`config.mk`:
```
export PLATFORM = asap7
export DESIGN_NAME = card_dealer
export DESIGN_NICKNAME = d
export VERILOG_FILES = /design/src/rtl/blackjack_pkg.sv /design/src/rtl/card_decode.sv /design/src/rtl/card_dealer.sv
export SDC_FILE = /design/constraint.sdc
export NUM_CORES = 1
export LEC_CHECK = 0
export ABC_AREA = 1
export BUFFER_PORTS_ARGS = -buffer_cell BUFx3_ASAP7_75t_R
export CELL_PAD_IN_SITES_DETAIL_PLACEMENT = 1
export CELL_PAD_IN_SITES_GLOBAL_PLACEMENT = 2
export CORE_ASPECT_RATIO = 1.4
export CORE_UTILIZATION = 42
export CORNER = WC
export CTS_CLUSTER_DIAMETER = 40
export DETAILED_ROUTE_END_ITERATION = 12
export PLACE_DENSITY = 0.9
export SLEW_MARGIN = 5
export SYNTH_ARGS = -nofsm -noshare
export SYNTH_HDL_FRONTEND = slang
export SYNTH_SLANG_ARGS = --single-unit
```
`constraint.sdc`:
```
# times in ps, capacitances in fF
create_clock -name i_clk -period 680 [get_ports i_clk]
set_input_delay 102 -clock i_clk [delete_from_list [all_inputs] [get_ports i_clk]]
set_output_delay 102 -clock i_clk [all_outputs]
set_load 1 [all_outputs]
```
`src/rtl/blackjack_pkg.sv`:
```
// Shared deck constants, card record and dealer state encoding for the blackjack datapath.
package blackjack_pkg;

  localparam int DECK_SIZE  = 52;
  localparam int CARD_IDX_W = 6;

  typedef struct packed {
    logic [3:0] rank;
    logic [1:0] suit;
    logic [4:0] points;
  } card_t;

  typedef enum logic [1:0] {
    IDLE  = 2'd0,
    PROBE = 2'd1,
    DEAL  = 2'd2
  } dealer_state_t;

  // Linear probe step through the deck: 51 wraps back to 0.
  function automatic logic [CARD_IDX_W-1:0] next_card_idx(input logic [CARD_IDX_W-1:0] idx);
    return (idx == CARD_IDX_W'(DECK_SIZE - 1)) ? '0 : idx + 1'b1;
  endfunction

endpackage

```
`src/rtl/card_decode.sv`:
```
// Combinational card index -> rank/suit/points decode, shared with the hand scoring logic.
module card_decode
  import blackjack_pkg::*;
#(
  parameter int ACE_POINTS = 11
) (
  input  logic [CARD_IDX_W-1:0] index,
  output card_t                 card
);

  always_comb begin
    card.rank = index[5:2] + 4'd1;
    card.suit = index[1:0];
    if (card.rank == 4'd1) begin
      card.points = 5'(ACE_POINTS);
    end else if (card.rank > 4'd10) begin
      card.points = 5'd10;
    end else begin
      card.points = {1'b0, card.rank};
    end
  end

endmodule

```
`src/rtl/card_dealer.sv`:
```
// Deals unique cards from one 52-card deck by linear probing from a random start index.
// Build option CARD_DEALER_PROBE_CNT_EN adds o_probe_count (probes skipped on the last deal).
//
// state | meaning
// IDLE  | waiting for a draw request
// PROBE | testing candidate index against the dealt bitmap, one per cycle
// DEAL  | o_card_valid strobe, new card on o_card_*
module card_dealer
  import blackjack_pkg::*;
#(
  parameter int RAND_WIDTH = 16,
  parameter int ACE_POINTS = 11
) (
  input  logic                  i_clk,
  input  logic                  i_reset_n,
  input  logic [RAND_WIDTH-1:0] i_rand_value,
  input  logic                  i_draw_req,
  input  logic                  i_shuffle,
  output logic                  o_busy,
  output logic                  o_card_valid,
  output logic [CARD_IDX_W-1:0] o_card_index,
  output logic [3:0]            o_card_rank,
  output logic [1:0]            o_card_suit,
  output logic [4:0]            o_card_points,
  output logic [CARD_IDX_W-1:0] o_cards_left,
  output logic                  o_deck_empty
`ifdef CARD_DEALER_PROBE_CNT_EN
  ,
  output logic [CARD_IDX_W-1:0] o_probe_count
`endif
);

  dealer_state_t         state_q, state_d;
  logic [DECK_SIZE-1:0]  dealt_q;
  logic [CARD_IDX_W-1:0] cand_q;
  logic [CARD_IDX_W-1:0] cards_left_q;
  logic [CARD_IDX_W-1:0] card_index_q;
  card_t                 card_q;
  card_t                 cand_card;
  logic [CARD_IDX_W-1:0] rand_idx;
  logic [CARD_IDX_W-1:0] start_idx;
  logic                  deck_empty;
  logic                  draw_start;
  logic                  cand_free;
  logic                  unused_rand_hi;

  assign unused_rand_hi = ^i_rand_value[RAND_WIDTH-1:CARD_IDX_W];

  // Values 52..63 fold onto 0..11 so every raw sample maps into the deck.
  assign rand_idx   = i_rand_value[CARD_IDX_W-1:0];
  assign start_idx  = (rand_idx >= CARD_IDX_W'(DECK_SIZE)) ? rand_idx - CARD_IDX_W'(DECK_SIZE)
                                                           : rand_idx;
  assign deck_empty = (cards_left_q == '0);
  assign draw_start = (state_q == IDLE) && i_draw_req && !deck_empty && !i_shuffle;
  assign cand_free  = !dealt_q[cand_q];

  card_decode #(
    .ACE_POINTS(ACE_POINTS)
  ) u_card_decode (
    .index(cand_q),
    .card (cand_card)
  );

  always_ff @(posedge i_clk or negedge i_reset_n) begin
    if (!i_reset_n) begin
      state_q <= IDLE;
    end else begin
      state_q <= state_d;
    end
  end

  always_comb begin
    state_d = state_q;
    if (i_shuffle) begin
      state_d = IDLE;
    end else begin
      case (state_q)
        IDLE:    if (draw_start) state_d = PROBE;
        PROBE:   if (cand_free)  state_d = DEAL;
        DEAL:    state_d = IDLE;
        default: state_d = IDLE;
      endcase
    end
  end

  always_ff @(posedge i_clk or negedge i_reset_n) begin
    if (!i_reset_n) begin
      dealt_q      <= '0;
      cand_q       <= '0;
      cards_left_q <= CARD_IDX_W'(DECK_SIZE);
      card_index_q <= '0;
      card_q       <= '0;
    end else if (i_shuffle) begin
      dealt_q      <= '0;
      cards_left_q <= CARD_IDX_W'(DECK_SIZE);
    end else if (draw_start) begin
      cand_q <= start_idx;
    end else if (state_q == PROBE) begin
      if (cand_free) begin
        dealt_q[cand_q] <= 1'b1;
        cards_left_q    <= cards_left_q - 1'b1;
        card_index_q    <= cand_q;
        card_q          <= cand_card;
      end else begin
        cand_q <= next_card_idx(cand_q);
      end
    end
  end

`ifdef CARD_DEALER_PROBE_CNT_EN
  logic [CARD_IDX_W-1:0] skip_q;
  logic [CARD_IDX_W-1:0] probe_count_q;

  // Skips accumulate during the search and are published together with the strobe.
  always_ff @(posedge i_clk or negedge i_reset_n) begin
    if (!i_reset_n) begin
      skip_q        <= '0;
      probe_count_q <= '0;
    end else if (!i_shuffle) begin
      if (draw_start) begin
        skip_q <= '0;
      end else if (state_q == PROBE) begin
        if (cand_free) begin
          probe_count_q <= skip_q;
        end else begin
          skip_q <= skip_q + 1'b1;
        end
      end
    end
  end

  assign o_probe_count = probe_count_q;
`endif

  assign o_busy        = (state_q != IDLE);
  assign o_card_valid  = (state_q == DEAL);
  assign o_card_index  = card_index_q;
  assign o_card_rank   = card_q.rank;
  assign o_card_suit   = card_q.suit;
  assign o_card_points = card_q.points;
  assign o_cards_left  = cards_left_q;
  assign o_deck_empty  = deck_empty;

endmodule
```
==> results of run 1 <==
==> layout make-up <==
class / count / area (µm²)
tie cells: 81 / 3.543
well taps: 120 / 3.499
flip-flops and latches: 80 / 30.33
fillers: 1255 / 98.87
inverters: 54 / 2.537
clock buffers: 9 / 0.9185
repair buffers: 64 / 5.482
clock inverters: 7 / 0.6853
multi-input cells: 395 / 43.97
==> metrics by stage <==
stage	hold WS [ps]	cell area, µm²	total power, mW	instances
2_1_floorplan	59.16	84.68	0.3276	653
3_3_place_gp	84.18	89.36	0.3658	794
3_5_place_dp	84.42	89.36	0.3691	794
4_1_cts	19.44	90.96	0.4355	810
5_1_grt	18.07	90.96	0.4510	810
6_report	19.34	90.96	0.4345	810
==> path summary, 6_finish.rpt <==
check	start	to	slack, ps	cells past startpoint
max reg2reg	cand_q[0]	dealt_q[34]	56	12
max	cand_q[0]	dealt_q[34]	56	12
min reg2reg	dealt_q[11]	dealt_q[11]	83	1
min in group i_clk	i_rand_value[0]	cand_q[0]	53	4
max in group asynchronous	i_reset_n	dealt_q[7]	493	2
min	i_reset_n	dealt_q[42]	19	1
==> registers in the layout, summed over array words and instances, names as in the netlist <==
name and flops:
o_card_points 4, o_cards_left 6, o_card_index 6, cand_q 6, state_q 2, o_card_rank 4, dealt_q 52
==> cell usage in the layout (no fill, tap or decap), types with 6 or more instances in the layout <==
cell and instances:
AOI21x1 67, OAI21x1 67, DFFASRHQNx1 80, TIEHIx1 80
NAND2x1 31, AND3x1 34, INVx1 46, NOR3x1 6
BUFx4 9, BUFx2 20, NAND3x1 43, INVx2 6
OAI22x1 17, AND2x2 8, NOR2x1 79, AO21x1 10
OA21x2 6, XOR2x2 8, BUFx3 40, OR3x1 14
==> report_power, final <==
part           total [mW]  switching (mW)  internal [mW]
logic               0.262           0.183         0.0787
clock network      0.0674          0.0436         0.0237
registers           0.105          0.0106         0.0944
==> per-layer routing <==
layer | global-route usage (%) | vias to the layer above | part of all wire, %
M7 | 0 | - | 0
M6 | 0 | 0 | 0
M5 | 1.943 | 0 | 2.0
M4 | 1.422 | 38 | 5.4
M3 | 20.64 | 214 | 57
M2 | 18.36 | 3282 | 35
M1 | - | 2052 | -
==> cell families after synthesis <==
kind of cell              share of synthesized area [%]
DFF                                               37.34
other                                            0.1077
and+or+nand+nor                                   27.91
buffers and inverters                             8.419
AOI/OAI and AO/OA                                 24.45
xor gates and xnor gates                          1.777
==> worst max-delay path, cell delays in order, from the launching register on <==
cell and delay, ps:
DFFASRHQNx1 113, BUFx5 88, NOR2x1 40, OAI21x1 27
AOI21x1 19, NOR2x1 24, NAND2x1 23, AOI21x1 28
INVx1 21, AOI21x1 43, BUFx6f 85, NAND3x1 29
AOI21x1 23
==> results.toml, run 1 <==
[clocking]
post-cts-setup-buffer-count = 0
clkLatencyLatePin_ps = 97
cts.repair.resized = 0
cts.sinks = 80
hold_buffers = 0
numCtsBuffers = 9
cts-htree-levels = 3
clockBufferDepth = 2
cts_tree = "done"
clkTransAtPathRegs_ps = 42
cts-root-buf = "BUFx4"

[floorplan]
die_area_um2 = 253.8
initial_utilization_pct = 42.79
rows = 60
die_y_um = 18.45
fp.dieW_um = 13.75
io_pins = 46
coreArea_um2 = 189.8

[layout]
n_antenna_cell = 0
finalCoreUtilization_pct = 47.92
synthToLayoutAreaGrowth_pct = 11.99
drive_gt1_share_pct = 16.52
fin_nets = 705

[logic_synthesis]
synth.avg_cell_area_um2 = 0.1415
syn-instance-count = 574
synth_most_common_cell = "DFFASRHQNx1"
yosys_warnings = 1
ys_seq_area_share_pct = 37.34
ys_types = 29
syn_area_um2 = 81.23
synth_top_area_cell = "DFFASRHQNx1"
async_reset_ff_share_pct = 100.0
synth_top_cells_by_area = "DFFASRHQNx1 37%, AOI21x1 9.6%, OAI21x1 9.6%"
synthTopCellsByCount = "80 x DFFASRHQNx1, 79 x NOR2x1, 67 x AOI21x1, 67 x OAI21x1, 46 x INVx1"
synth-seq-cells = 80
synthFlopType = "DFFASRHQNx1"
yosysTopAreaCellShare_pct = 37.34

[sta]
fmax_mhz = 1602
finalClockSkew_ps = 8.780
slew_headroom_pct = 21.24
hold_viol = 0
setup_viol = 0
period_share_pct = 91.77
setup_ws_ps = 55.97
drv_slew = 0
fin_crit_ps = 624.0
max_slew.worst_pin.slew_ps = 252.0
setup_tns_ps = 0
rsz0062_at_grt = "no"

[critical_path]
path_class = "register to register"
crit_path_end_kind = "register"
start_kind = "register"
arrival_ps = 684
worstPathRequired_ps = 740
critPathMaxFanout = 33

[power_and_ir_drop]
power.density_nw_per_um2 = 4777
ir_drop_mv = 1.950
leakage_nw = 859.3

[placed_design]
place_ws_ps = 59.94
io_buffers = 34
place_hpwl_um = 1298
routabilityCongestion = 0.5474

[drt]
wl_m3_um = 1029
drc_errors = 0
ant_nets = 0
m2_length_um = 629
wl_m4_um = 96
firstDrtPassIters = 4
wire_per_inst_um = 2.212
via_per_inst = 6.896
vias = 5586
drtIter0Drc = 104
finalWirelength_um = 1792

[grt]
grt-ovfl-total = 0
grt_pass1_vias = 5444
grt_pass1_wl_um = 2855
grt_max_degree = 38
grt.total_usage_pct = 8.805

[outcome]
status = "completed"

[worst_hold_path]
hold_class = "input port to async pin"

[run]
maxCapViolCount = 0
No activity file was read; power rests on OpenSTA's default activity.
==> run 2, diff against run 1 <==
==> constraint.sdc (replaced) <==
# times in ps, capacitances in fF
create_clock -name i_clk -period 650 [get_ports i_clk]
set_input_delay 97.5 -clock i_clk [delete_from_list [all_inputs] [get_ports i_clk]]
set_output_delay 97.5 -clock i_clk [all_outputs]
set_load 1 [all_outputs]
==> run 2 against run 1 <==
Register-to-register slack worse by 30 ps. Core utilization is 0.45 points higher. Sequential cell count stayed put. Largest power group unchanged. Largest cell class unchanged.
==> results.toml, run 2 (synthesized netlist as in run 1, its figures left out) <==
[grt]
grt_pass1_vias = 5554
grt-ovfl-total = 0
m4_usage_pct = 1.267
use_m2_pct = 17.51
grt.busiest_layer = "M3"
grt_max_degree = 53
use_m3_pct = 21.32
grt.total_usage_pct = 8.745
grt_pass1_wl_um = 2860

[sta]
drv_slew = 0
rsz0062_at_grt = "no"
setup_viol = 0
fin_crit_ps = 624.3
hold_viol = 0
max_slew.worst_pin.slew_ps = 285.0
finalClockSkew_ps = 8.234
slew_headroom_pct = 10.94
period_share_pct = 96.04
setup_tns_ps = 0
fmax_mhz = 1602

[placed_design]
dp_cells = 798
io_buffers = 34
place_hpwl_um = 1302
routabilityCongestion = 0.5600
post_dp_cell_area_um2 = 89.80

[layout]
stdcell_area_um2 = 91.82
synthToLayoutAreaGrowth_pct = 13.05
nFillCells = 1272
fin_nets = 711
layout_common_cells = "80 x DFFASRHQNx1, 80 x TIEHIx1, 79 x NOR2x1, 67 x OAI21x1, 67 x AOI21x1"
largest-register = "dealt_q"
regArea_um2 = 30.33
stdcell_count = 816
n_antenna_cell = 0
largest_reg_flops = 52
drive_gt1_share_pct = 17.24
multi_input_area_um2 = 43.97

[clocking]
clockBufferDepth = 2
clkLatencyLatePin_ps = 96
cts_tree = "done"
numCtsBuffers = 9
cts-htree-levels = 3
cts-root-buf = "BUFx4"
clkTransAtPathRegs_ps = 41
cts.sinks = 80
hold_buffers = 0

[critical_path]
r2r_start = "cand_q[0]"
r2r-end = "dealt_q[43]"
path_class = "register to register"
crit_path_end_kind = "register"
worstPathRequired_ps = 710
start_kind = "register"
crit_start = "cand_q[0]"
reg2reg_slack_ps = 26
arrival_ps = 684
reg2reg_depth = 11
critPathMaxFanout = 34

[drt]
wire_per_inst_um = 2.176
drtIter0Drc = 100
finalWirelength_um = 1776
ant_nets = 0
firstDrtPassIters = 4
via_per_inst = 6.790
drc_errors = 0
vias = 5541

[floorplan]
fp.dieW_um = 13.75
io_pins = 46
die_area_um2 = 253.8
initial_utilization_pct = 42.79
die_y_um = 18.45
rows = 60
coreArea_um2 = 189.8

[worst_hold_path]
hold_class = "input port to async pin"

[run]
maxCapViolCount = 0

[power_and_ir_drop]
pwr-share-seq_pct = 23.8
switching_share_pct = 52.85
leakage_nw = 877.1
ir_drop_mv = 1.834
power_switching_mw = 0.2445
power_frac_clock_pct = 16.2
p_int_mw = 0.2173
finalPower_mw = 0.4627
power.density_nw_per_um2 = 5038
pwr-share-comb_pct = 60.1

[outcome]
status = "completed"
run 2: cell count changes in the layout (fill, tap and decap cells not counted), sizes merged:
| cell | delta |
|---|---|
| BUF | +8 |
| INV | -2 |
run 2: how the worst max path moves through the flow:
stage                  end  slack [ps]  depth (start not counted)
5_1_grt        dealt_q[38]           5                         11
2_1_floorplan    cand_q[0]         115                         13
3_3_place_gp   dealt_q[20]          36                         11
3_5_place_dp   dealt_q[38]          22                         11
4_1_cts        dealt_q[38]          13                         11
6_report       dealt_q[43]          26                         11
run 2: area by class of cell:
class,instances,area share [%]
multi-input combinational,395,47.89
clock inverter,5,0.5240
inverter,54,2.763
clock buffer,11,1.381
tap,120,3.811
timing repair buffer,70,6.748
tie,81,3.858
sequential,80,33.03
run 2: worst max-delay path, cell delays in order, from the launching register on:
cell         delay (ps)
DFFASRHQNx1         121
INVx4                73
BUFx3                56
NOR2x1               18
OAI21x1              29
AOI21x1              27
NOR3x1               30
AOI22x1              23
AOI21x1              42
BUFx8                79
NAND3x1              31
AOI21x1              24
run 2: stage by stage:
step / setup WS (ps) / utilization [%] / hold slack, ps
floorplan: 114.8 / - / 54.66
global placement: 36.37 / 47.30 / 83.91
detailed placement: 22.22 / 47.30 / 84.64
CTS: 13.12 / 48.23 / 35.48
global route: 4.539 / 48.37 / 33.48
finish: 25.74 / 48.37 / 31.67
run 2: per-layer routing:
layer  wire (µm)  part of all wire (%)
M5            35                   2.0
M2           618                    35
M7             0                     0
M3          1042                    59
M4            79                   4.4
M6             0                     0
run 2: repair_timing:
action / CTS / global route
setup buffers: 0 / 2
resized for setup: 0 / 2
endpoints found under the setup margin: 0 / 36
run 2: power by group through the flow:
stage / registers [mW] / logic, mW / clock network, mW
finish: 0.110 / 0.278 / 0.0748
global route: 0.111 / 0.292 / 0.0784
CTS: 0.111 / 0.276 / 0.0753
detailed placement: 0.114 / 0.275 / 0
global placement: 0.113 / 0.272 / 0
floorplan: 0.110 / 0.232 / 0
==> run 3, diff against run 2 <==
--- a/config.mk
+++ b/config.mk
@@ -10,11 +10,12 @@
 export CELL_PAD_IN_SITES_DETAIL_PLACEMENT = 1
 export CELL_PAD_IN_SITES_GLOBAL_PLACEMENT = 2
 export CORE_ASPECT_RATIO = 1.4
-export CORE_UTILIZATION = 42
+export CORE_UTILIZATION = 43
 export CORNER = WC
+export CTS_BUF_LIST = BUFx8_ASAP7_75t_R
 export CTS_CLUSTER_DIAMETER = 40
 export DETAILED_ROUTE_END_ITERATION = 12
-export PLACE_DENSITY = 0.9
+export PLACE_DENSITY = 0.91
 export SLEW_MARGIN = 5
 export SYNTH_ARGS = -nofsm -noshare
 export SYNTH_HDL_FRONTEND = slang
==> run 3 against run 2 <==
Non-clock buffer count is 4 lower. Fmax is 0.44% higher. Sequential share of layout area hardly changed. Worst setup slack better by 2.8 ps. First-iteration DRC count is 8.0% higher. Via count is 0.88% higher. Cell count is 0.74% lower. Sequential power hardly changed. Critical path depth is 1 higher. Die area is 2.0% lower. Global-route usage is 0.31 points higher. Clock-buffer cell count is 1 lower. Highest routed layer unchanged.
==> results.toml, run 3 (synthesized netlist as in run 1, its figures left out) <==
[clocking]
cts_tree = "done"
cts.sinks = 80
cts-htree-levels = 3
hold_buffers = 0
clkTransAtPathRegs_ps = 28
cts-root-buf = "BUFx8"
clockBufferDepth = 2
clkLatencyLatePin_ps = 79
numCtsBuffers = 9

[drt]
via_per_inst = 6.901
drtIter0Drc = 108
drc_errors = 0
ant_nets = 0
wire_per_inst_um = 2.217
vias = 5590
firstDrtPassIters = 4
finalWirelength_um = 1796

[sta]
setup_viol = 0
fin_crit_ps = 621.5
setup_tns_ps = 0
slew_headroom_pct = 26.43
holdWs_ps = 51.17
max_slew.worst_pin.slew_ps = 235.4
period_share_pct = 95.62
setup_ws_ps = 28.50
finalClockSkew_ps = 5.316
drv_slew = 0
rsz0062_at_grt = "no"
hold_viol = 0
fmax_mhz = 1609

[grt]
grt_pass1_wl_um = 2847
grt_max_degree = 53
grt.total_usage_pct = 9.057
grt_pass1_vias = 5496
grt-ovfl-total = 0

[placed_design]
routabilityCongestion = 0.5699
place_hpwl_um = 1289
place_ws_ps = 7.096
io_buffers = 34

[power_and_ir_drop]
power.density_nw_per_um2 = 5183
power_switching_mw = 0.2465
ir_drop_mv = 1.712
power_frac_clock_pct = 18.8
p_int_mw = 0.2289
pwr-share-comb_pct = 57.7
pwr-share-seq_pct = 23.5
leakage_nw = 882.6
switching_share_pct = 51.76

[floorplan]
coreArea_um2 = 184.1
die_area_um2 = 248.6
rows = 59
io_pins = 46
initial_utilization_pct = 44.12
fp.dieW_um = 13.62
die_y_um = 18.26

[layout]
regArea_um2 = 30.33
n_antenna_cell = 0
largest-register = "dealt_q"
synthToLayoutAreaGrowth_pct = 13.16
layout_common_cells = "80 x DFFASRHQNx1, 80 x TIEHIx1, 79 x NOR2x1, 67 x OAI21x1, 67 x AOI21x1"
multi_input_area_um2 = 43.97
fin_nets = 707
finalCoreUtilization_pct = 49.93
drive_gt1_share_pct = 16.76
nFillCells = 1206
largest_reg_flops = 52

[critical_path]
r2r_start = "cand_q[0]"
path_class = "register to register"
r2r-end = "dealt_q[40]"
worstPathRequired_ps = 689
arrival_ps = 661
reg2reg_slack_ps = 28
critPathCapture = "dealt_q[40]"
crit_start = "cand_q[0]"
slowest_delay_ps = 105
critical_path.top_delay_family = "buffers and inverters"
slowest_stage = "DFFASRHQNx1"
start_kind = "register"
path_depth = 12
reg2reg_depth = 12
crit_path_end_kind = "register"
path_cells = "BUFx5 -> NOR2x1 -> OAI21x1 -> AOI21x1 -> NOR2x1 -> NAND2x1 -> AOI21x1 -> INVx1 -> AOI21x1 -> BUFx5 -> NAND3x1 -> AOI21x1"
critPathMaxFanout = 28
critPathBufInv = 3
timing.critical_path.mode_cell = "AOI21x1"

[run]
maxCapViolCount = 0

[worst_hold_path]
hold_class = "input port to async pin"

[outcome]
status = "completed"
[run 3: cell types whose count changed in the layout (fill, tap and decap cells not counted), sizes merged]
cell  before  now
BUF       81   76
INV       59   60
[run 3: what timing repair did]
item | in CTS | in global routing
setup buffers | 0 | 0
endpoints found under the setup margin | 0 | 35
gates resized for setup | 0 | 3
[run 3: power by group through the flow]
stage | combinational (mW) | sequential (mW) | clock (mW)
after floorplan | 0.232 | 0.110 | 0
after global placement | 0.272 | 0.113 | 0
after detailed placement | 0.275 | 0.114 | 0
after CTS | 0.276 | 0.112 | 0.0903
after global routing | 0.288 | 0.113 | 0.0934
final | 0.275 | 0.112 | 0.0896
[run 3: cell type report]
| class | count | share of cell area [%] |
|---|---|---|
| tap | 118 | 3.744 |
| clock buffer | 10 | 1.904 |
| tie | 81 | 3.855 |
| clock inverter | 6 | 0.5711 |
| sequential | 80 | 32.99 |
| timing repair buffer | 66 | 6.329 |
| multi-input combinational | 395 | 47.84 |
| inverter | 54 | 2.760 |
[run 3: how the worst min path moves through the flow]
| stage | end | slack [ps] | depth (start not counted) |
|---|---|---|---|
| 4_1_cts | o_card_points[3] | 54 | 1 |
| 3_3_place_gp | dealt_q[9] | 84 | 1 |
| 3_5_place_dp | dealt_q[11] | 84 | 1 |
| 6_report | o_card_points[3] | 51 | 1 |
| 5_1_grt | o_card_points[3] | 55 | 1 |
| 2_1_floorplan | o_cards_left[2] | 55 | 0 |
[run 3: metal layers]
| metal | up-vias | global-route usage (%) | part of all wire (%) | wire, µm |
|---|---|---|---|---|
| M7 | - | 0 | 0 | 0 |
| M6 | 0 | 0 | 0 | 0 |
| M5 | 0 | 2.171 | 2.2 | 39 |
| M4 | 53 | 1.487 | 6.1 | 109 |
| M3 | 248 | 21.05 | 57 | 1030 |
| M2 | 3233 | 18.81 | 34 | 616 |
| M1 | 2056 | - | - | - |
[run 3: through the flow]
step / std cells / cell area (µm²) / total power, mW
2_1_floorplan: 653 / 84.68 / 0.3427
3_3_place_gp: 794 / 89.61 / 0.3851
3_5_place_dp: 794 / 89.61 / 0.3892
4_1_cts: 810 / 91.88 / 0.4781
5_1_grt: 810 / 91.91 / 0.4938
6_report: 810 / 91.91 / 0.4763
